This design was run with modified .lib files in place of the original ASAP7 PDK's. Gate delays, capacitances and power were changed (see the excerpt below), so these are not the results of the original ASAP7. The PDK's .lef, .gds and wire RC files are unchanged.

### src/rtl/bg_frame_sequencer_if.sv
// rtl/bg_frame_sequencer_if.sv - timing-side inputs and frame-buffer controls of the sequencer
interface bg_frame_sequencer_if #(
  parameter int ADDR_W   = 18,
  parameter int PERIOD_W = 8
);
  logic                vtcvde;
  logic                vtc_vsync;
  logic                ref_req;
  logic [PERIOD_W-1:0] ref_period;
  logic [ADDR_W-1:0]   addr_1_b;
  logic                en_ram1;
  logic                en_ram2;
  logic                ref_we;
  logic                acc_en;
  logic                frame_start;
  logic [1:0]          mode;
  logic                frame_err;

  modport master (
    output vtcvde, vtc_vsync, ref_req, ref_period,
    input  addr_1_b, en_ram1, en_ram2, ref_we, acc_en, frame_start, mode, frame_err
  );

  modport slave (
    input  vtcvde, vtc_vsync, ref_req, ref_period,
    output addr_1_b, en_ram1, en_ram2, ref_we, acc_en, frame_start, mode, frame_err
  );
endinterface

### src/rtl/bg_frame_sequencer.sv
// rtl/bg_frame_sequencer.sv - raster tracking, capture/run frame decision and frame-buffer enables
module bg_frame_sequencer #(
  parameter int H_ACTIVE = 640,
  parameter int V_ACTIVE = 360,
  parameter int ADDR_W   = 18,
  parameter int PERIOD_W = 8
) (
  input logic              pclk,
  input logic              reset,
  bg_frame_sequencer_if.slave bus
);
  localparam int FRAME_PIX = H_ACTIVE * V_ACTIVE;
  localparam logic [ADDR_W:0] LAST = FRAME_PIX[ADDR_W:0];

  typedef enum logic [1:0] {IDLE = 2'b00, CAPTURE = 2'b01, RUN = 2'b10} state_t;

  state_t              state;
  state_t              edge_state;
  state_t              pix_state;
  logic                vsync_q;
  logic                req_pend;
  logic [ADDR_W:0]     pix;
  logic [PERIOD_W-1:0] frm_cnt;
  logic [ADDR_W-1:0]   addr_q;
  logic                en_ram1_q, en_ram2_q, ref_we_q, acc_en_q, frame_start_q, frame_err_q;
  logic                vs_rise, period_hit, pix_ok, overrun;

  assign vs_rise    = bus.vtc_vsync & ~vsync_q;
  assign period_hit = (bus.ref_period != '0) && (frm_cnt == bus.ref_period - 1'b1);
  assign edge_state = (state == IDLE || req_pend || bus.ref_req || period_hit) ? CAPTURE : RUN;
  assign pix_state  = vs_rise ? edge_state : state;
  // A pixel on the vsync edge belongs to the new frame, so it is never an overrun.
  assign overrun    = bus.vtcvde && !vs_rise && state != IDLE && pix == LAST;
  assign pix_ok     = bus.vtcvde && (vs_rise || (state != IDLE && pix != LAST));

  always_ff @(posedge pclk) begin
    if (reset) begin
      state         <= IDLE;
      vsync_q       <= 1'b0;
      req_pend      <= 1'b0;
      pix           <= '0;
      frm_cnt       <= '0;
      addr_q        <= '0;
      en_ram1_q     <= 1'b0;
      en_ram2_q     <= 1'b0;
      ref_we_q      <= 1'b0;
      acc_en_q      <= 1'b0;
      frame_start_q <= 1'b0;
      frame_err_q   <= 1'b0;
    end else begin
      vsync_q       <= bus.vtc_vsync;
      frame_start_q <= vs_rise;

      if (pix_ok) begin
        addr_q <= vs_rise ? '0 : pix[ADDR_W-1:0];
        pix    <= vs_rise ? (ADDR_W+1)'(1) : pix + 1'b1;
      end else if (vs_rise) begin
        pix <= '0;
      end

      en_ram1_q <= pix_ok && pix_state == RUN;
      en_ram2_q <= pix_ok;
      ref_we_q  <= pix_ok && pix_state == CAPTURE;
      acc_en_q  <= pix_ok && pix_state == RUN;

      if (vs_rise)
        frame_err_q <= (state != IDLE) && (pix != LAST);
      else if (overrun)
        frame_err_q <= 1'b1;

      if (vs_rise) begin
        state <= edge_state;
        if (edge_state == CAPTURE) begin
          frm_cnt  <= '0;
          req_pend <= 1'b0;
        end else if (frm_cnt != '1) begin
          frm_cnt <= frm_cnt + 1'b1;
        end
      end else if (state != IDLE && bus.ref_req) begin
        req_pend <= 1'b1;
      end
    end
  end

  assign bus.addr_1_b    = addr_q;
  assign bus.en_ram1     = en_ram1_q;
  assign bus.en_ram2     = en_ram2_q;
  assign bus.ref_we      = ref_we_q;
  assign bus.acc_en      = acc_en_q;
  assign bus.frame_start = frame_start_q;
  assign bus.mode        = state;
  assign bus.frame_err   = frame_err_q;
endmodule
### src/flat_wrapper.sv
// flat-port wrapper written by rule: the top's interface ports become plain ports
module bg_frame_sequencer_flat 
#(
  parameter int H_ACTIVE = 640,
  parameter int V_ACTIVE = 360,
  parameter int ADDR_W   = 18,
  parameter int PERIOD_W = 8
)
  (pclk, reset, bus_vtcvde, bus_vtc_vsync, bus_ref_req, bus_ref_period, bus_addr_1_b, bus_en_ram1, bus_en_ram2, bus_ref_we, bus_acc_en, bus_frame_start, bus_mode, bus_frame_err);
  bg_frame_sequencer_if #(.ADDR_W(ADDR_W), .PERIOD_W(PERIOD_W)) bus_i ();
  input logic pclk;
  input logic reset;
  input wire logic [$bits(bus_i.vtcvde)-1:0] bus_vtcvde;
  input wire logic [$bits(bus_i.vtc_vsync)-1:0] bus_vtc_vsync;
  input wire logic [$bits(bus_i.ref_req)-1:0] bus_ref_req;
  input wire logic [$bits(bus_i.ref_period)-1:0] bus_ref_period;
  output wire logic [$bits(bus_i.addr_1_b)-1:0] bus_addr_1_b;
  output wire logic [$bits(bus_i.en_ram1)-1:0] bus_en_ram1;
  output wire logic [$bits(bus_i.en_ram2)-1:0] bus_en_ram2;
  output wire logic [$bits(bus_i.ref_we)-1:0] bus_ref_we;
  output wire logic [$bits(bus_i.acc_en)-1:0] bus_acc_en;
  output wire logic [$bits(bus_i.frame_start)-1:0] bus_frame_start;
  output wire logic [$bits(bus_i.mode)-1:0] bus_mode;
  output wire logic [$bits(bus_i.frame_err)-1:0] bus_frame_err;
  assign bus_i.vtcvde = bus_vtcvde;
  assign bus_i.vtc_vsync = bus_vtc_vsync;
  assign bus_i.ref_req = bus_ref_req;
  assign bus_i.ref_period = bus_ref_period;
  assign bus_addr_1_b = bus_i.addr_1_b;
  assign bus_en_ram1 = bus_i.en_ram1;
  assign bus_en_ram2 = bus_i.en_ram2;
  assign bus_ref_we = bus_i.ref_we;
  assign bus_acc_en = bus_i.acc_en;
  assign bus_frame_start = bus_i.frame_start;
  assign bus_mode = bus_i.mode;
  assign bus_frame_err = bus_i.frame_err;
  bg_frame_sequencer #(.H_ACTIVE(H_ACTIVE), .V_ACTIVE(V_ACTIVE), .ADDR_W(ADDR_W), .PERIOD_W(PERIOD_W)) u_core (.pclk(pclk), .reset(reset), .bus(bus_i));
endmodule
### config.mk
export PLATFORM = asap7
export DESIGN_NAME = bg_frame_sequencer_flat
export DESIGN_NICKNAME = d
export VERILOG_FILES = /design/src/rtl/bg_frame_sequencer_if.sv /design/src/rtl/bg_frame_sequencer.sv /design/src/flat_wrapper.sv
export SDC_FILE = /design/constraint.sdc
export NUM_CORES = 1
export LEC_CHECK = 0
export BUFFER_PORTS_ARGS = -buffer_cell BUFx2_ASAP7_75t_R
export CORE_MARGIN = 2
export CORE_UTILIZATION = 52
export CORNER = TC
export CTS_CLUSTER_DIAMETER = 20
export CTS_CLUSTER_SIZE = 25
export DETAILED_ROUTE_END_ITERATION = 8
export PLACE_DENSITY_LB_ADDON = 0.25
export SLEW_MARGIN = 15
export SYNTH_ARGS = -nofsm -noshare
export SYNTH_HDL_FRONTEND = slang
export SYNTH_SLANG_ARGS = --single-unit
export TC_NLDM_LIB_FILES = /design/modified/asap7sc7p5t_AO_RVT_TT_nldm_211120.lib /design/modified/asap7sc7p5t_INVBUF_RVT_TT_nldm_220122.lib /design/modified/asap7sc7p5t_OA_RVT_TT_nldm_211120.lib /design/modified/asap7sc7p5t_SIMPLE_RVT_TT_nldm_211120.lib /design/modified/asap7sc7p5t_SEQ_RVT_TT_nldm_220123.lib
### constraint.sdc
# times in ps, capacitances in fF
create_clock -name pclk -period 570 [get_ports pclk]
set_input_delay 114 -clock pclk [delete_from_list [all_inputs] [get_ports pclk]]
set_output_delay 114 -clock pclk [all_outputs]
set_load 0.5 [all_outputs]
### asap7_excerpts/config.mk
# Some lines of asap7/config.mk
# A value set with ?= is a default, which the design's own settings replace.
export DONT_USE_CELLS          = *x1p*_ASAP7* *xp*_ASAP7*
export DONT_USE_CELLS          += SDF* ICG*
export PLACE_DENSITY ?= 0.60
export MIN_ROUTING_LAYER       ?= M2
export MIN_CLK_ROUTING_LAYER   ?= M4
export MAX_ROUTING_LAYER       ?= M7
### asap7_excerpts/tech.lef
# Some lines of asap7/lef/asap7_tech_1x_201209.lef
LAYER M1
  TYPE ROUTING ;
  DIRECTION VERTICAL ;
  PITCH 0.036 ;
  WIDTH 0.018 ;
END M1
LAYER M2
  TYPE ROUTING ;
  DIRECTION HORIZONTAL ;
  WIDTH 0.018 ;
  PITCH 0.045 0.036 ;
END M2
LAYER M3
  TYPE ROUTING ;
  DIRECTION VERTICAL ;
  PITCH 0.036 ;
  WIDTH 0.018 ;
END M3
LAYER M4
  TYPE ROUTING ;
  DIRECTION HORIZONTAL ;
  PITCH 0.048 ;
  WIDTH 0.024 ;
END M4
LAYER M5
  TYPE ROUTING ;
  DIRECTION VERTICAL ;
  PITCH 0.048 ;
  WIDTH 0.024 ;
END M5
LAYER M6
  TYPE ROUTING ;
  DIRECTION HORIZONTAL ;
  PITCH 0.064 ;
  WIDTH 0.032 ;
END M6
LAYER M7
  TYPE ROUTING ;
  DIRECTION VERTICAL ;
  PITCH 0.064 ;
  WIDTH 0.032 ;
  TYPE ROUTING ;
  DIRECTION VERTICAL ;
END M7
# Some lines of asap7/lef/asap7sc7p5t_28_R_1x_220121a.lef
SITE asap7sc7p5t
  CLASS CORE ;
  SIZE 0.054 BY 0.270 ;
END asap7sc7p5t
### asap7_excerpts/setRC.tcl
# Some lines of asap7/setRC.tcl
# Resistance in kohm and capacitance in fF, per um of wire. Final timing uses extracted values instead.
set_layer_rc -layer M2 -resistance 4.62311E-02 -capacitance 1.84542E-01
set_layer_rc -layer M3 -resistance 3.63251E-02 -capacitance 1.53955E-01
set_layer_rc -layer M4 -resistance 2.03083E-02 -capacitance 1.89434E-01
set_layer_rc -layer M5 -resistance 1.93005E-02 -capacitance 1.71593E-01
set_layer_rc -layer M6 -resistance 1.18619E-02 -capacitance 1.76146E-01
set_layer_rc -layer M7 -resistance 1.25311E-02 -capacitance 1.47030E-01
set_wire_rc -signal -resistance 3.23151E-02 -capacitance 1.73323E-01
set_wire_rc -clock -resistance 5.13971E-02 -capacitance 1.44549E-01
### asap7_excerpts/modified/cells.lib
/* modified .lib (not the original values) */
/* An excerpt, not the whole library; the values are the modified ones that the flow read. It holds,
   for a selection of cell families, the type with the most total area after synthesis of run 1. It
   also covers part of the worst setup path after layout of run 1. Delay tables are given for some
   arcs of that path, cut to the rows and columns near its slews and loads. The other tables are
   samples, cut to their first index points. All files have the units and conditions of the first.
   Other cells, attributes and tables are omitted. */
/* /design/modified/asap7sc7p5t_AO_RVT_TT_nldm_211120.lib (modified) */
library (asap7sc7p5t_AO_RVT_TT_nldm_211120) {
  delay_model : table_lookup;
  capacitive_load_unit (1,ff);
  leakage_power_unit : "1pW";
  time_unit : "1ps";
  voltage_unit : "1V";
  nom_voltage : 0.7;
  lu_table_template (delay_template_7x7_x1) {
    variable_1 : input_net_transition;
    variable_2 : total_output_net_capacitance;
  }
  cell (AO221x1_ASAP7_75t_R) {
    area : 0.1458;
    leakage_power () {
      value : 167.141;
    }
    pin (Y) {
      direction : output;
      function : "(A1 * A2) + (B1 * B2) + (C)";
      timing () {
        related_pin : "A1";
        timing_sense : positive_unate;
        timing_type : combinational;
        cell_rise (delay_template_7x7_x1) {
          index_1 ("5, 10, 20");
          index_2 ("0.72, 1.44, 2.88");
          values ( \
            "31.4899, 36.1698, 44.1938", \
            "33.2618, 37.9376, 45.9609", \
            "37.2747, 41.9613, 49.9625" \
          );
        }
      }
    }
    pin (A1) {
      direction : input;
      capacitance : 0.391685;
    }
    pin (A2) {
      direction : input;
      capacitance : 0.363213;
    }
    pin (B1) {
      direction : input;
      capacitance : 0.429804;
    }
    pin (B2) {
      direction : input;
      capacitance : 0.402512;
    }
    pin (C) {
      direction : input;
      capacitance : 0.399776;
    }
  }
}
/* /design/modified/asap7sc7p5t_INVBUF_RVT_TT_nldm_220122.lib (modified) */
library (asap7sc7p5t_INVBUF_RVT_TT_nldm_211120) {
  lu_table_template (delay_template_7x7_x1) {
    variable_1 : input_net_transition;
    variable_2 : total_output_net_capacitance;
  }
  cell (BUFx2_ASAP7_75t_R) {
    area : 0.0729;
    leakage_power () {
      value : 195.089;
    }
    pin (Y) {
      direction : output;
      function : "A";
      timing () {
        related_pin : "A";
        timing_sense : positive_unate;
        timing_type : combinational;
        cell_rise (delay_template_7x7_x1) {
          index_1 ("5, 10, 20");
          index_2 ("1.44, 2.88");
          values ( \
            "25.5373, 30.5371", \
            "28.2179, 33.1127", \
            "33.0895, 38.0174" \
          );
        }
      }
    }
    pin (A) {
      direction : input;
      capacitance : 0.45948;
    }
  }
  cell (INVx1_ASAP7_75t_R) {
    area : 0.04374;
    leakage_power () {
      value : 104.364;
    }
    pin (Y) {
      direction : output;
      function : "!A";
      timing () {
        related_pin : "A";
        timing_sense : negative_unate;
        timing_type : combinational;
        cell_rise (delay_template_7x7_x1) {
          index_1 ("5, 10, 20");
          index_2 ("0.72, 1.44");
          values ( \
            "6.56179, 9.34919", \
            "8.26439, 11.0351", \
            "11.0135, 14.5052" \
          );
        }
      }
    }
    pin (A) {
      direction : input;
      capacitance : 0.539337;
    }
  }
}
/* /design/modified/asap7sc7p5t_OA_RVT_TT_nldm_211120.lib (modified) */
library (asap7sc7p5t_OA_RVT_TT_nldm_211120) {
  lu_table_template (delay_template_7x7_x1) {
    variable_1 : input_net_transition;
    variable_2 : total_output_net_capacitance;
  }
  power_lut_template (power_template_7x7_x1) {
    variable_1 : input_transition_time;
    variable_2 : total_output_net_capacitance;
  }
  cell (OA21x2_ASAP7_75t_R) {
    area : 0.10206;
    leakage_power () {
      value : 256.064;
    }
    pin (Y) {
      direction : output;
      function : "(A1 * B) + (A2 * B)";
      timing () {
        related_pin : "A1";
        timing_sense : positive_unate;
        timing_type : combinational;
        cell_rise (delay_template_7x7_x1) {
          index_1 ("5, 10, 20");
          index_2 ("1.44, 2.88");
          values ( \
            "28.3971, 33.3621", \
            "30.4447, 35.4063", \
            "34.9013, 39.7876" \
          );
        }
      }
      internal_power () {
        related_pin : "B";
        when : "(!A1 * A2)";
        rise_power (power_template_7x7_x1) {
          index_1 ("5, 10, 20");
          index_2 ("1.44, 2.88");
          values ( \
            "0.171632, 0.179926", \
            "0.167973, 0.176017", \
            "0.163838, 0.167562" \
          );
        }
      }
    }
    pin (A1) {
      direction : input;
      capacitance : 0.626793;
    }
    pin (A2) {
      direction : input;
      capacitance : 0.660927;
    }
    pin (B) {
      direction : input;
      capacitance : 0.647099;
    }
  }
}
/* /design/modified/asap7sc7p5t_SIMPLE_RVT_TT_nldm_211120.lib (modified) */
library (asap7sc7p5t_SIMPLE_RVT_TT_nldm_211120) {
  lu_table_template (delay_template_7x7_x1) {
    variable_1 : input_net_transition;
    variable_2 : total_output_net_capacitance;
  }
  power_lut_template (power_template_7x7_x1) {
    variable_1 : input_transition_time;
    variable_2 : total_output_net_capacitance;
  }
  cell (AND3x1_ASAP7_75t_R) {
    area : 0.08748;
    leakage_power () {
      value : 142.072;
    }
    pin (Y) {
      direction : output;
      function : "(A * B * C)";
      internal_power () {
        related_pin : "C";
        rise_power (power_template_7x7_x1) {
          index_1 ("5, 10, 20");
          index_2 ("0.72, 1.44");
          values ( \
            "0.0807658, 0.084289", \
            "0.0781099, 0.0814716", \
            "0.0741944, 0.0772445" \
          );
        }
      }
    }
    pin (A) {
      direction : input;
      capacitance : 0.62514;
    }
    pin (B) {
      direction : input;
      capacitance : 0.586196;
    }
    pin (C) {
      direction : input;
      capacitance : 0.585427;
    }
  }
  cell (AND3x2_ASAP7_75t_R) {
    area : 0.10206;
    pin (Y) {
      direction : output;
      function : "(A * B * C)";
      timing () {
        related_pin : "C";
        timing_sense : positive_unate;
        timing_type : combinational;
        cell_rise (delay_template_7x7_x1) {
          index_1 ("10, 20");
          index_2 ("1.44, 2.88");
          values ( \
            "48.9197, 55.9425", \
            "51.8388, 58.8475" \
          );
        }
      }
    }
    pin (A) {
      direction : input;
      capacitance : 0.625885;
    }
    pin (B) {
      direction : input;
      capacitance : 0.583853;
    }
    pin (C) {
      direction : input;
      capacitance : 0.619161;
    }
  }
  cell (NAND2x1_ASAP7_75t_R) {
    area : 0.08748;
    leakage_power () {
      value : 156.925;
    }
    pin (Y) {
      direction : output;
      function : "(!A) + (!B)";
      timing () {
        related_pin : "B";
        timing_sense : negative_unate;
        timing_type : combinational;
        cell_rise (delay_template_7x7_x1) {
          index_1 ("20, 40, 80");
          index_2 ("0.72, 1.44, 2.88");
          values ( \
            "15.9701, 20.1359, 27.1818", \
            "21.3311, 27.0148, 35.8634", \
            "28.9832, 36.8358, 48.8232" \
          );
        }
      }
    }
    pin (A) {
      direction : input;
      capacitance : 1.22783;
    }
    pin (B) {
      direction : input;
      capacitance : 1.22801;
    }
  }
  cell (NOR2x1_ASAP7_75t_R) {
    area : 0.08748;
    leakage_power () {
      value : 183;
    }
    pin (Y) {
      direction : output;
      function : "(!A * !B)";
      timing () {
        related_pin : "A";
        timing_sense : negative_unate;
        timing_type : combinational;
        cell_rise (delay_template_7x7_x1) {
          index_1 ("5, 10, 20");
          index_2 ("0.72, 1.44");
          values ( \
            "14.529, 18.9211", \
            "16.8828, 21.3095", \
            "20.62, 25.5458" \
          );
        }
      }
    }
    pin (A) {
      direction : input;
      capacitance : 0.881197;
    }
    pin (B) {
      direction : input;
      capacitance : 0.895118;
    }
  }
  cell (OR2x2_ASAP7_75t_R) {
    area : 0.08748;
    pin (Y) {
      direction : output;
      function : "(A) + (B)";
      timing () {
        related_pin : "B";
        timing_sense : positive_unate;
        timing_type : combinational;
        cell_fall (delay_template_7x7_x1) {
          index_1 ("10, 20, 40");
          index_2 ("1.44, 2.88");
          values ( \
            "31.0873, 35.504", \
            "35.245, 39.6625", \
            "42.9133, 47.3971" \
          );
        }
      }
    }
    pin (A) {
      direction : input;
      capacitance : 0.425642;
    }
    pin (B) {
      direction : input;
      capacitance : 0.437442;
    }
  }
  cell (OR4x1_ASAP7_75t_R) {
    area : 0.10206;
    leakage_power () {
      value : 118.14;
    }
    pin (Y) {
      direction : output;
      function : "(A) + (B) + (C) + (D)";
    }
    pin (A) {
      direction : input;
      capacitance : 0.500787;
    }
    pin (B) {
      direction : input;
      capacitance : 0.463558;
    }
    pin (C) {
      direction : input;
      capacitance : 0.460133;
    }
    pin (D) {
      direction : input;
      capacitance : 0.476475;
    }
  }
  cell (OR5x1_ASAP7_75t_R) {
    area : 0.11664;
    pin (Y) {
      direction : output;
      function : "(A) + (B) + (C) + (D) + (E)";
      timing () {
        related_pin : "A";
        timing_sense : positive_unate;
        timing_type : combinational;
        cell_fall (delay_template_7x7_x1) {
          index_1 ("40, 80");
          index_2 ("0.72, 1.44, 2.88");
          values ( \
            "58.1332, 63.7746, 73.1088", \
            "69.7602, 75.7491, 85.2811" \
          );
        }
      }
      timing () {
        related_pin : "D";
        timing_sense : positive_unate;
        timing_type : combinational;
        cell_fall (delay_template_7x7_x1) {
          index_1 ("20, 40, 80");
          index_2 ("0.72, 1.44, 2.88");
          values ( \
            "61.7224, 67.5607, 76.9504", \
            "66.301, 72.1563, 81.5185", \
            "73.3423, 79.3494, 88.9287" \
          );
        }
      }
      timing () {
        related_pin : "E";
        timing_sense : positive_unate;
        timing_type : combinational;
        cell_fall (delay_template_7x7_x1) {
          index_1 ("20, 40, 80");
          index_2 ("1.44, 2.88");
          values ( \
            "68.2938, 77.6848", \
            "72.4789, 81.8567", \
            "78.8402, 88.3489" \
          );
        }
      }
    }
    pin (A) {
      direction : input;
      capacitance : 0.433995;
    }
    pin (B) {
      direction : input;
      capacitance : 0.39452;
    }
    pin (C) {
      direction : input;
      capacitance : 0.393125;
    }
    pin (D) {
      direction : input;
      capacitance : 0.393654;
    }
    pin (E) {
      direction : input;
      capacitance : 0.424993;
    }
  }
  cell (XNOR2x2_ASAP7_75t_R) {
    area : 0.16038;
    leakage_power () {
      value : 529.843;
    }
    pin (Y) {
      direction : output;
      function : "(A * B) + (!A * !B)";
      timing () {
        related_pin : "A";
        timing_sense : positive_unate;
        timing_type : combinational;
        when : "B";
        cell_rise (delay_template_7x7_x1) {
          index_1 ("5, 10");
          index_2 ("1.44, 2.88, 5.76");
          values ( \
            "25.9192, 30.2934, 37.8053", \
            "27.2858, 31.6594, 39.1729" \
          );
        }
      }
    }
    pin (A) {
      direction : input;
      capacitance : 1.245;
    }
    pin (B) {
      direction : input;
      capacitance : 1.20365;
    }
  }
}
/* /design/modified/asap7sc7p5t_SEQ_RVT_TT_nldm_220123.lib (modified) */
library (asap7sc7p5t_SEQ_RVT_TT_nldm_220123) {
  lu_table_template (delay_template_7x7) {
    variable_1 : input_net_transition;
    variable_2 : total_output_net_capacitance;
  }
  power_lut_template (passive_power_template_7x1) {
    variable_1 : input_transition_time;
  }
  cell (DFFHQNx1_ASAP7_75t_R) {
    area : 0.2916;
    leakage_power () {
      value : 624.885;
    }
    pin (QN) {
      direction : output;
      function : "IQN";
      timing () {
        related_pin : "CLK";
        timing_sense : non_unate;
        timing_type : rising_edge;
        cell_fall (delay_template_7x7) {
          index_1 ("20, 40, 80, 160");
          index_2 ("0.72, 1.44, 2.88, 5.76");
          values ( \
            "90.228, 99.5945, 114.478, 136.728", \
            "100.319, 109.671, 124.552, 146.805", \
            "114.116, 123.52, 138.409, 160.675", \
            "132.855, 142.196, 157.079, 179.347" \
          );
        }
      }
    }
    pin (CLK) {
      direction : input;
      capacitance : 0.488978;
      internal_power () {
        when : "(!D * !QN)";
        fall_power (passive_power_template_7x1) {
          index_1 ("5, 10");
          values ( \
            "0.568099, 0.564701" \
          );
        }
      }
    }
    pin (D) {
      direction : input;
      capacitance : 0.575587;
    }
    ff (IQN,IQNN) {
      clocked_on : "CLK";
      next_state : "!D";
    }
  }
}
# results with the modified .lib
# Yosys cells after proc, flatten, opt, wreduce, memory -nomap -nowiden
# Cells that the tools add are included.
# op_classes
n_mul	0
eq_ne	8
reduce_logical	23
n_div	0
magnitude_cmp	0
n_bitwise	2
addsub	3
shifts	0
mux	13
# ops
operator	count
$mux W19	3
$add A19 B1 Y19 const B	1
$eq A19 B18 Y1 const B	1
$ne A19 B18 Y1 const B	1
$mux W18	1
$mux W8	2
$reduce_bool A2 Y1	5
$logic_and A1 B1 Y1	9
$add A8 B1 Y8 const B	1
$eq A8 B8 Y1	1
$ne A8 B8 Y1 const B	1
$reduce_bool A8 Y1	1
$sub A8 B1 Y8 const B	1
$mux W1	5
$eq A2 B1 Y1 const B	2
$logic_or A1 B1 Y1	4
$mux W2	2
$reduce_and A2 Y1	2
$eq A2 B2 Y1 const B	1
$logic_not A2 Y1	1
$ne A2 B2 Y1 const B	1
$and A1 B1 Y1	1
$logic_not A1 Y1	1
$not A1 Y1	1
# totals
rom_bits	0
register_bits	54
output_inout_bits	26
latchBits	0
ramBits	0
n_memories	0

# Depth between registers and ports, before layout
# Gate-level depths: netlist of run 1.
# logic_depth
word_depth	8
mapped_depth	10
depth_no_buf	7

# Least setup slack after synthesis of run 1
# Ideal clock, no wire load.
# synth_path
path_type	register -> register
from	register u_core.pix[1]
to	register u_core.addr_q[14] (netlist: u_core.bus.addr_1_b[14])
slack_ps	28.1
setup_time_ps	36.6
stages_incl_launch_ff	9
n_path_buf	2
t_arrival_ps	505.3
t_required_ps	533.4
synth_period_minus_slack_ps	541.9
cell_sequence	DFFHQNx1 > AND4x1 > AND5x1 > AOI22x1 > OAI21x1 > BUFx3 > BUFx3 > AND2x2 > OA21x2
# synth_between
elab_chain_cells	4
# synth_rtl
element	line	source
start, declared	bg_frame_sequencer.sv:22	logic [ADDR_W:0] pix;
start signal, assigned	bg_frame_sequencer.sv:56	pix <= vs_rise ? (ADDR_W+1)'(1) : pix + 1'b1;
$ne A19 B18 Y1	bg_frame_sequencer.sv:34	assign pix_ok = bus.vtcvde && (vs_rise || (state != IDLE && pix != LAST));
$logic_and A1 B1 Y1	bg_frame_sequencer.sv:34	
$logic_or A1 B1 Y1	bg_frame_sequencer.sv:34	
$logic_and A1 B1 Y1	bg_frame_sequencer.sv:34	
end signal, assigned	bg_frame_sequencer.sv:55	addr_q <= vs_rise ? '0 : pix[ADDR_W-1:0];
end, declared	bg_frame_sequencer.sv:24	logic [ADDR_W-1:0] addr_q;
# Every way passes these cells.
# A chain may end at the register's enable or synchronous reset.

# Worst setup path after layout of run 1
# layout_path
from	register u_core.pix[0]
to	register u_core.pix[17]
# layout_between
elab_chain_cells	5
elab_cells_between_ends	8
cone_classes	1 x add/sub; 1 x eq/ne; 2 x mux; 4 x reduce/logical
# layout_rtl
element
branches (longest 5 deep; another with $add A19 B1 Y19)
# Parallel ways; which one is timed is not known.

# The excerpt's cells in the synthesized netlist of run 1
# synth_cell_usage
cell	count	total_area_um2
DFFHQNx1	54	15.746
AND3x1	33	2.887
OA21x2	26	2.654
INVx1	53	2.318
BUFx2	23	1.677
XNOR2x2	10	1.604
NAND2x1	13	1.137
NOR2x1	13	1.137
OR4x1	9	0.919
OR5x1	6	0.700
AO221x1	4	0.583
OR2x2	4	0.350
AND3x2	2	0.204
types not in the excerpt (19)	96	10.031
total	346	41.947

# Cell delays on the worst setup path of the routed design of run 1
# With extracted wires. A load is pins plus wire; the timer also models wire resistance, so a delay can differ from the table's value at that load.
# layout_launch
path_type	register -> register
launch_clk_at_ps	87.4
# layout_path_arcs
cell	arc	edges	wire_delay_in_ps	input_slew_ps	load_cap_fF	cell_delay_ps
DFFHQNx1	CLK->QN	rise->fall	0.0	70.8	2.27	128.8
OR5x1	A->Y	fall->fall	0.3	56.4	1.68	70.2
OR2x2	B->Y	fall->fall	0.1	31.0	2.28	41.9
OR5x1	E->Y	fall->fall	0.3	20.1	2.36	74.2
OR3x2	C->Y	fall->fall	0.2	36.9	4.80	64.3
OR5x1	D->Y	fall->fall	0.4	36.6	1.94	74.6
NAND2x1	B->Y	fall->rise	0.1	33.0	0.67	19.1
AND3x2	C->Y	rise->rise	0.1	19.5	0.61	47.7
# layout_path_end
t_arrival_ps	609.7
t_required_ps	635.1
slack_ps	25.4

# results with the modified .lib
==> results of run 1 <==
## per-layer routing
metal / GRT usage, % / vias up / part of all wire [%]
M5: 1.24 / 0 / 2.9
M2: 12.5 / 1530 / 44
M4: 1.81 / 26 / 7.4
M3: 10.1 / 131 / 45
M7: 0 / - / 0
M1: - / 1219 / -
M6: 0 / 0 / 0
## power by group through the flow
stage	logic [mW]	registers [mW]	clock network, mW
2_1_floorplan	0.0208	0.118	0
3_3_place_gp	0.0247	0.119	0
3_5_place_dp	0.0249	0.119	0
4_1_cts	0.0250	0.114	0.0555
5_1_grt	0.0262	0.114	0.0585
6_report	0.0247	0.114	0.0543
## cell type report
class | instances | area, µm² | share of cell area, %
Multi-Input combinational cell | 211 | 21.7 | 46.5
Sequential cell | 54 | 15.7 | 33.7
Timing Repair Buffer | 56 | 4.40 | 9.42
Inverter | 53 | 2.32 | 4.96
Tap cell | 64 | 1.87 | 3.99
Clock buffer | 7 | 0.612 | 1.31
Clock inverter | 1 | 0.0729 | 0.156
## per-stage QoR
step	hold slack (ps)	total power [mW]	instance area [µm²]
2_1_floorplan	116	0.139	41.9
3_3_place_gp	101	0.143	46.0
3_5_place_dp	101	0.144	46.0
4_1_cts	36.0	0.194	46.7
5_1_grt	31.9	0.199	46.7
6_report	37.5	0.193	46.7
## how the worst min path moves through the flow
stage | cells after the start | to | start | slack [ps]
floorplan | 2 | u_core.bus.addr_1_b[0] | u_core.bus.addr_1_b[0] | 116
global route | 2 | u_core.bus.mode[0] | reset | 32
global placement | 2 | u_core.bus.frame_err | u_core.bus.frame_err | 101
finish | 2 | u_core.bus.mode[0] | reset | 38
detailed placement | 2 | u_core.bus.frame_err | u_core.bus.frame_err | 101
CTS | 2 | u_core.bus.mode[0] | reset | 36
## cell families after synthesis
kind of cell              Yosys count  synth area share (%)
and+or+nand+nor                   139                  31.0
buffers and inverters              81                  10.7
AOI/OAI and AO/OA                  59                  15.8
DFF                                54                  37.5
xor gates and xnor gates           13                  4.97
## synth_stat cells
master / number / share of area, %
AND3x2: 2 / 0.49
AO32x1: 1 / 0.28
BUFx3: 4 / 0.83
AOI21x1: 3 / 0.83
NOR2x1: 13 / 2.7
AND2x4: 1 / 0.35
OAI21x1: 11 / 3.1
AO221x1: 4 / 1.4
OR3x1: 10 / 2.1
OA21x2: 26 / 6.3
AOI22x1: 1 / 0.35
DFFHQNx1: 54 / 38
XNOR2x2: 10 / 3.8
OR5x1: 6 / 1.7
OR2x2: 4 / 0.83
BUFx2: 23 / 4.0
AO21x1: 6 / 1.3
INVx1: 53 / 5.5
AOI211x1: 1 / 0.42
AND2x2: 32 / 6.7
OR4x1: 9 / 2.2
AND4x1: 6 / 1.5
OR3x2: 1 / 0.24
AND5x1: 5 / 1.4
BUFx6f: 1 / 0.35
AOI221x1: 1 / 0.49
XOR2x2: 3 / 1.1
NOR3x1: 2 / 0.76
OA211x2: 5 / 1.4
NAND2x1: 13 / 2.7
AND3x1: 33 / 6.9
OR4x2: 2 / 0.56
## sequential cells by signal, indices dropped and copies added, names as in the netlist
signal,count
u_core.bus.addr_1_b,18
u_core.bus.en_ram1,1
u_core.bus.en_ram2,1
u_core.bus.frame_err,1
u_core.bus.frame_start,1
u_core.bus.mode,2
u_core.bus.ref_we,1
u_core.frm_cnt,8
u_core.pix,19
u_core.req_pend,1
u_core.vsync_q,1
## worst max-delay path, delay by kind of cell (launching register included)
family / cells / cell delay [ps]
flip-flops: 1 / 129
AND/OR/NAND/NOR: 7 / 392
==> results.sh, run 1 <==
export IMPL_status="finished clean"
export IMPL_internal_power_uw=142
export IMPL_finalNonFillerCells=446
export IMPL_startpoint="u_core.pix[0]"
export IMPL_critical_path_most_common_cell="OR5x1"
export IMPL_cp_data_arrival_time_ps=610
export IMPL_hold_viol_final=0
export IMPL_worst_pin_slew_ps=134
export IMPL_dp_hpwl_um=529
export IMPL_endpoint_kind="flop"
export IMPL_die_area_um2=169
export IMPL_netlist_instances=346
export IMPL_vdd_drop_max_uv=1470
export IMPL_post_route_util_pct=60.7
export IMPL_setup_worst_path_class="flop to flop"
export IMPL_leakage_nw=84.1
export IMPL_seqPwrFrac_pct=59.0
export IMPL_min_period_over_period_pct=95.6
export IMPL_dp_cells=438
export IMPL_synth_cell_types=32
export IMPL_r2r_cells=7
export IMPL_wirelength_um=715
export IMPL_grt_overflow=0
export IMPL_synth_area_um2=41.9
export IMPL_grtUsageTotal_pct=5.26
export IMPL_r2r_end="u_core.pix[17]"
export IMPL_first_pass_iters=4
export IMPL_synth_area_per_cell_um2=0.121
export IMPL_wl_m2_um=314
export IMPL_p_per_area_nw_per_um2=4130
export IMPL_min_period_ps=545
export IMPL_place_ws_ps=29.0
export IMPL_rows=32
export IMPL_maxSlewViolCount=0
export IMPL_wl_m4_um=53
export IMPL_vias_per_cell=6.52
export IMPL_cts_resized=0
export IMPL_synth_seq_cells=54
export IMPL_pwr_share_comb_pct=12.8
export IMPL_clock_power_share_pct=28.2
export IMPL_wl_per_cell_um=1.60
export IMPL_coreArea_um2=77.0
export IMPL_clock_skew_ps=8.17
export IMPL_start_util_pct=54.5
export IMPL_cp_endpoint="u_core.pix[17]"
export IMPL_yosysWarnings=1
export IMPL_drt_initial_drc_count=92
export IMPL_grt_pass1_wl_um=1200
export IMPL_critPathRequiredTime_ps=635
export IMPL_setup_worst_path_start_class="flop"
export IMPL_gp_congestion=0.563
export IMPL_setup_viol=0
export IMPL_nets=394
export IMPL_hold_buffers=0
export IMPL_layout_commonest_cell="DFFHQNx1"
export IMPL_slew_headroom_pct=58.2
export IMPL_reg2reg_from="u_core.pix[0]"
export IMPL_final_cell_mix="DFFHQNx1 (54), INVx1 (53), BUFx2 (43)"
export IMPL_synth_seq_area_share_pct=37.5
export IMPL_switching_share_pct=26.2
export IMPL_htree_levels=2
export IMPL_netSwitchingPower_uw=50.5
export IMPL_grt_max_degree=31
export IMPL_dieWidth_um=13.0
export IMPL_cts_num_sinks=54
export IMPL_crit_slowest_cell="DFFHQNx1"
export IMPL_hp_class="input port to flop"
export IMPL_clock_root_buffer="BUFx2"
export IMPL_fin_setup_tns_ps=0
export IMPL_critPathMaxStageDelay_ps=129
export IMPL_first_global_vias=2685
export IMPL_routed_wl_m3_um=325
export IMPL_via_count=2906
export IMPL_timing_final_ws_setup_ps=25.4
export IMPL_ios=39
export IMPL_die_h_um=13.0
export IMPL_clockBufferDepth=2
export IMPL_fill_cells=412
export IMPL_insertion_delay_ps=88
export IMPL_numCtsBuffers=5
export IMPL_drive_gt1_share_pct=39.3
export IMPL_cts_tree="done"
export IMPL_ant_nets=0
export IMPL_max_freq_ghz=1.84
export IMPL_antenna_cells=0
export IMPL_drv_cap=0
export IMPL_rrSetupSlack_ps=25
export IMPL_cts_setup_buffers=0
export IMPL_portBuffers=38
export IMPL_cp_max_fo=7
export IMPL_path_cells="OR5x1 > OR2x2 > OR5x1 > OR3x2 > OR5x1 > NAND2x1 > AND3x2"
export IMPL_syn_num_nets=359
export IMPL_clk_pin_slew_ps=71
export IMPL_area_growth_pct=11.4
export IMPL_rsz0062_at_grt="false"
export IMPL_drc=0
(Power assumes the default switching activity.)
==> inputs of run 2 (changes only) <==
--- a/config.mk
+++ b/config.mk
@@ -6,8 +6,10 @@
 export NUM_CORES = 1
 export LEC_CHECK = 0
 export BUFFER_PORTS_ARGS = -buffer_cell BUFx2_ASAP7_75t_R
+export CELL_PAD_IN_SITES_DETAIL_PLACEMENT = 1
+export CELL_PAD_IN_SITES_GLOBAL_PLACEMENT = 2
 export CORE_MARGIN = 2
-export CORE_UTILIZATION = 52
+export CORE_UTILIZATION = 38
 export CORNER = TC
 export CTS_CLUSTER_DIAMETER = 20
 export CTS_CLUSTER_SIZE = 25
# results with the modified .lib
==> run 2 against run 1 <==
Combinational power rose by 5%; clock power grew 9.6%; worst hold slack worse by 7.0 ps; largest power group unchanged; wire length is 17% higher; worst setup slack got worse by 6.1 ps; sequential share of layout area fell by 0.58 points.
==> results.sh, run 2 (synthesized netlist as in run 1, its figures left out) <==
export IMPL_largest_reg_flops=19
export IMPL_vdd_drop_max_uv=1280
export IMPL_nets=398
export IMPL_final_cell_mix="INVx1 (53), DFFHQNx1 (53), BUFx2 (43)"
export IMPL_clock_skew_ps=11.6
export IMPL_via_count=2925
export IMPL_start_util_pct=39.2
export IMPL_critPathMaxStageDelay_ps=136
export IMPL_worst_pin_slew_ps=130
export IMPL_setup_worst_path_class="flop to flop"
export IMPL_p_per_area_nw_per_um2=4200
export IMPL_crit_slowest_cell="DFFHQNx1"
export IMPL_min_period_ps=551
export IMPL_gp_congestion=0.530
export IMPL_largest_register="u_core.pix"
export IMPL_wirelength_um=833
export IMPL_ios=39
export IMPL_fin_setup_tns_ps=0
export IMPL_finalNonFillerCells=462
export IMPL_critical_path_most_common_cell="OR5x1"
export IMPL_path_cells="OR5x1 > OR2x2 > OR5x1 > OR3x2 > OR5x1 > NAND2x1 > AND3x2"
export IMPL_drt_initial_drc_count=60
export IMPL_numCtsBuffers=5
export IMPL_fin_area_um2=47.6
export IMPL_die_h_um=14.5
export IMPL_cp_max_fo=7
export IMPL_coreArea_um2=107
export IMPL_clock_root_buffer="BUFx2"
export IMPL_grtUsageTotal_pct=4.86
export IMPL_fill_cells=713
export IMPL_drive_gt1_share_pct=40.2
export IMPL_min_period_over_period_pct=96.6
export IMPL_die_area_um2=210
export IMPL_setup_viol=0
export IMPL_ant_nets=0
export IMPL_area_growth_pct=13.5
export IMPL_hold_viol_final=0
export IMPL_hp_class="input port to flop"
export IMPL_dp_hpwl_um=637
export IMPL_leakage_nw=85.5
export IMPL_clk_pin_slew_ps=78
export IMPL_slew_headroom_pct=59.5
export IMPL_grt_overflow=0
export IMPL_dieWidth_um=14.5
export IMPL_placed_area_um2=46.5
export IMPL_critPathRequiredTime_ps=640
export IMPL_grt_pass1_wl_um=1370
export IMPL_r2r_cells=7
export IMPL_antenna_cells=0
export IMPL_dp_cells=450
export IMPL_first_pass_iters=4
export IMPL_vias_per_cell=6.33
export IMPL_first_global_vias=2903
export IMPL_whs_path_depth=2
export IMPL_max_freq_ghz=1.82
export IMPL_status="finished clean"
export IMPL_grt_max_degree=30
export IMPL_portBuffers=38
export IMPL_drv_cap=0
export IMPL_cts_tree="done"
export IMPL_maxSlewViolCount=0
export IMPL_cp_data_arrival_time_ps=621
export IMPL_clockBufferDepth=2
export IMPL_drc=0
export IMPL_cts_num_sinks=54
export IMPL_insertion_delay_ps=94
export IMPL_rsz0062_at_grt="false"
export IMPL_setup_worst_path_start_class="flop"
export IMPL_wl_per_cell_um=1.80
export IMPL_htree_levels=2
export IMPL_endpoint_kind="flop"
export IMPL_rows=38
==> run 2: cell count changes in the layout (fill, tap and decap cells not counted), sizes merged <==
cell / before / now
BUF: 63 / 67
==> run 2: layer usage <==
layer | GRT usage, % | routed length [µm] | vias to the layer above
M1 | - | - | 1227
M2 | 10.9 | 357 | 1571
M3 | 9.89 | 408 | 94
M4 | 1.40 | 39 | 33
M5 | 1.32 | 27 | 0
M6 | 0 | 0 | 0
M7 | 0 | 0 | -
==> run 2: worst paths after layout <==
path	startpoint	to	slack (ps)
hold reg to reg	u_core.bus.frame_err	u_core.bus.frame_err	102
hold / removal	reset	u_core.bus.mode[0]	31
setup / recovery	u_core.pix[2]	u_core.pix[17]	19
setup reg to reg	u_core.pix[2]	u_core.pix[17]	19
==> run 2: area by class of cell <==
class | count | area, µm² | area share [%]
Clock buffer | 7 | 0.656 | 1.38
Timing Repair Buffer | 60 | 4.81 | 10.1
Clock inverter | 1 | 0.117 | 0.245
Inverter | 53 | 2.32 | 4.87
Tap cell | 76 | 2.22 | 4.66
Multi-Input combinational cell | 211 | 21.7 | 45.6
Sequential cell | 54 | 15.8 | 33.1
==> run 2: per-stage QoR <==
step	utilization [%]	setup WS (ps)	total power, mW	hold WS (ps)
3_3_place_gp	43.4	11.2	0.144	103
3_5_place_dp	43.4	-0.818	0.144	104
2_1_floorplan	-	28.1	0.139	116
6_report	44.5	19.2	0.200	30.5
4_1_cts	44.3	4.50	0.201	28.8
5_1_grt	44.5	5.71	0.206	25.3
==> run 2: worst max-delay path, delay by kind of cell, from the launching register on <==
family           cells  cell delay (ps)
DFF                  1              136
and+or+nand+nor      7              392
==> run 2: power by group <==
part	total, mW	switching [mW]	internal (mW)
registers	0.114	0.00145	0.113
logic	0.0260	0.0149	0.0111
clock network	0.0595	0.0376	0.0220
total	0.200	0.0539	0.146
==> run 2: repair_timing <==
| action | CTS | global route |
|---|---|---|
| gates resized for setup | 1 | 0 |
| hold buffers | 0 | 0 |
| endpoints found under the setup margin | 5 | 5 |
| setup buffers | 1 | 3 |
| pin swaps | 0 | 1 |
==> inputs of run 3 (changes only) <==
--- a/config.mk
+++ b/config.mk
@@ -15,6 +15,7 @@
 export CTS_CLUSTER_SIZE = 25
 export DETAILED_ROUTE_END_ITERATION = 8
 export PLACE_DENSITY_LB_ADDON = 0.25
+export SETUP_SLACK_MARGIN = 20.0
 export SLEW_MARGIN = 15
 export SYNTH_ARGS = -nofsm -noshare
 export SYNTH_HDL_FRONTEND = slang
# results with the modified .lib
==> run 3 against run 2 <==
Clock-buffer cell count did not move; first-iteration DRC count rose by 1.7%; global-route usage rose by 0.055 points; via count rose by 0.31%; sequential share of layout area fell by 0.24 points; die area did not move; largest power group unchanged; final cell count rose by 0.87%; critical endpoint unchanged.
==> results.sh, run 3 (synthesized netlist as in run 1, its figures left out) <==
export IMPL_dp_cells=450
export IMPL_vias_per_cell=6.30
export IMPL_die_area_um2=210
export IMPL_rsz0062_at_grt="false"
export IMPL_hold_viol_final=0
export IMPL_status="finished clean"
export IMPL_post_route_util_pct=44.8
export IMPL_rows=38
export IMPL_vdd_drop_max_uv=1280
export IMPL_grtUsageTotal_pct=4.92
export IMPL_dp_hpwl_um=637
export IMPL_timing_final_ws_setup_ps=41.2
export IMPL_ios=39
export IMPL_die_h_um=14.5
export IMPL_drive_gt1_share_pct=40.8
export IMPL_nets=402
export IMPL_slew_headroom_pct=59.6
export IMPL_finalNonFillerCells=466
export IMPL_gp_congestion=0.530
export IMPL_ant_nets=0
export IMPL_r2r_end="u_core.pix[17]"
export IMPL_leakage_nw=86.3
export IMPL_clockBufferDepth=2
export IMPL_cp_data_arrival_time_ps=599
export IMPL_cp_endpoint="u_core.pix[17]"
export IMPL_rrSetupSlack_ps=41
export IMPL_cts_tree="done"
export IMPL_cp_max_fo=11
export IMPL_setup_worst_path_class="flop to flop"
export IMPL_first_pass_iters=3
export IMPL_grt_overflow=0
export IMPL_first_global_vias=2939
export IMPL_grt_max_degree=30
export IMPL_htree_levels=2
export IMPL_cp_depth=8
export IMPL_final_cell_mix="INVx1 (53), DFFHQNx1 (53), BUFx2 (43)"
export IMPL_largest_reg_flops=19
export IMPL_place_ws_ps=-0.818
export IMPL_power_uw=200
export IMPL_min_period_ps=529
export IMPL_endpoint_kind="flop"
export IMPL_setup_viol=0
export IMPL_max_freq_ghz=1.89
export IMPL_drc=0
export IMPL_grt_pass1_wl_um=1380
export IMPL_start_util_pct=39.2
export IMPL_startpoint="u_core.pix[0]"
export IMPL_clock_skew_ps=11.6
export IMPL_portBuffers=38
export IMPL_insertion_delay_ps=94
export IMPL_hp_class="input port to flop"
export IMPL_wl_per_cell_um=1.78
export IMPL_reg2reg_from="u_core.pix[0]"
export IMPL_p_per_area_nw_per_um2=4180
export IMPL_numCtsBuffers=5
export IMPL_critPathMaxStageDelay_ps=143
export IMPL_critPathRequiredTime_ps=641
export IMPL_antenna_cells=0
export IMPL_path_cells="AND2x2 > AND5x1 > AOI22x1 > OAI21x1 > BUFx6f > OR5x1 > NAND2x1 > AND3x2"
export IMPL_largest_register="u_core.pix"
export IMPL_via_count=2934
export IMPL_clk_pin_slew_ps=77
export IMPL_wirelength_um=830
export IMPL_maxSlewViolCount=0
export IMPL_coreArea_um2=107
export IMPL_drv_cap=0
export IMPL_r2r_cells=8
export IMPL_worst_pin_slew_ps=129
export IMPL_hold_start="reset"
export IMPL_min_period_over_period_pct=92.8
export IMPL_fill_cells=713
export IMPL_setup_worst_path_start_class="flop"
export IMPL_area_growth_pct=14.3
export IMPL_crit_family="simple AND/OR/NAND/NOR gates"
export IMPL_clock_root_buffer="BUFx2"
export IMPL_crit_slowest_cell="DFFHQNx2"
export IMPL_fin_setup_tns_ps=0
export IMPL_crit_buf_inv=1
export IMPL_cts_num_sinks=54
export IMPL_drt_initial_drc_count=61
export IMPL_dieWidth_um=14.5
-- run 3: cell types whose count changed in the layout (fill, tap and decap cells not counted) --
cell and change:
BUFx3 +4
-- run 3: how the worst min path moves through the flow --
stage	endpoint	slack (ps)	cells after the start
floorplan	u_core.bus.addr_1_b[0]	116	2
global placement	u_core.bus.frame_err	103	2
detailed placement	u_core.bus.frame_err	104	2
CTS	u_core.bus.mode[0]	29	2
global route	u_core.bus.mode[0]	25	2
finish	u_core.bus.mode[0]	31	2
-- run 3: what timing repair did --
action,4_1_cts,5_1_grt
setup buffers,8,0
hold endpoints to repair,0,0
hold buffers,0,0
pin swaps,3,4
gates resized for setup,1,0
setup endpoints to repair,14,3
-- run 3: final cells by class --
| class | instances | area [µm²] | share of cell area (%) |
|---|---|---|---|
| well taps | 76 | 2.22 | 4.62 |
| repair buffers | 64 | 5.16 | 10.8 |
| clock buffers | 7 | 0.656 | 1.37 |
| inverters | 53 | 2.32 | 4.84 |
| flip-flops and latches | 54 | 15.8 | 32.9 |
| multi-input cells | 211 | 21.7 | 45.3 |
| clock inverters | 1 | 0.117 | 0.243 |
-- run 3: power by group --
part	switching [mW]	internal (mW)	leakage (nW)	total (mW)
logic	0.0150	0.0118	52.4	0.0269
registers	0.00144	0.113	32.5	0.114
clock network	0.0374	0.0220	1.39	0.0593
-- run 3: layer usage --
layer / wire length [µm] / global-route usage (%) / up-vias
M7: 0 / 0 / -
M6: 0 / 0 / 0
M5: 25 / 1.30 / 0
M4: 38 / 1.40 / 31
M3: 411 / 10.1 / 90
M2: 355 / 11.0 / 1578
M1: - / - / 1235
-- run 3: through the flow --
| stage | cell area [µm²] | hold WS [ps] |
|---|---|---|
| global placement | 46.5 | 103 |
| global route | 47.9 | 25.3 |
| floorplan | 41.9 | 116 |
| CTS | 47.9 | 28.8 |
| finish | 47.9 | 30.8 |
| detailed placement | 46.5 | 104 |
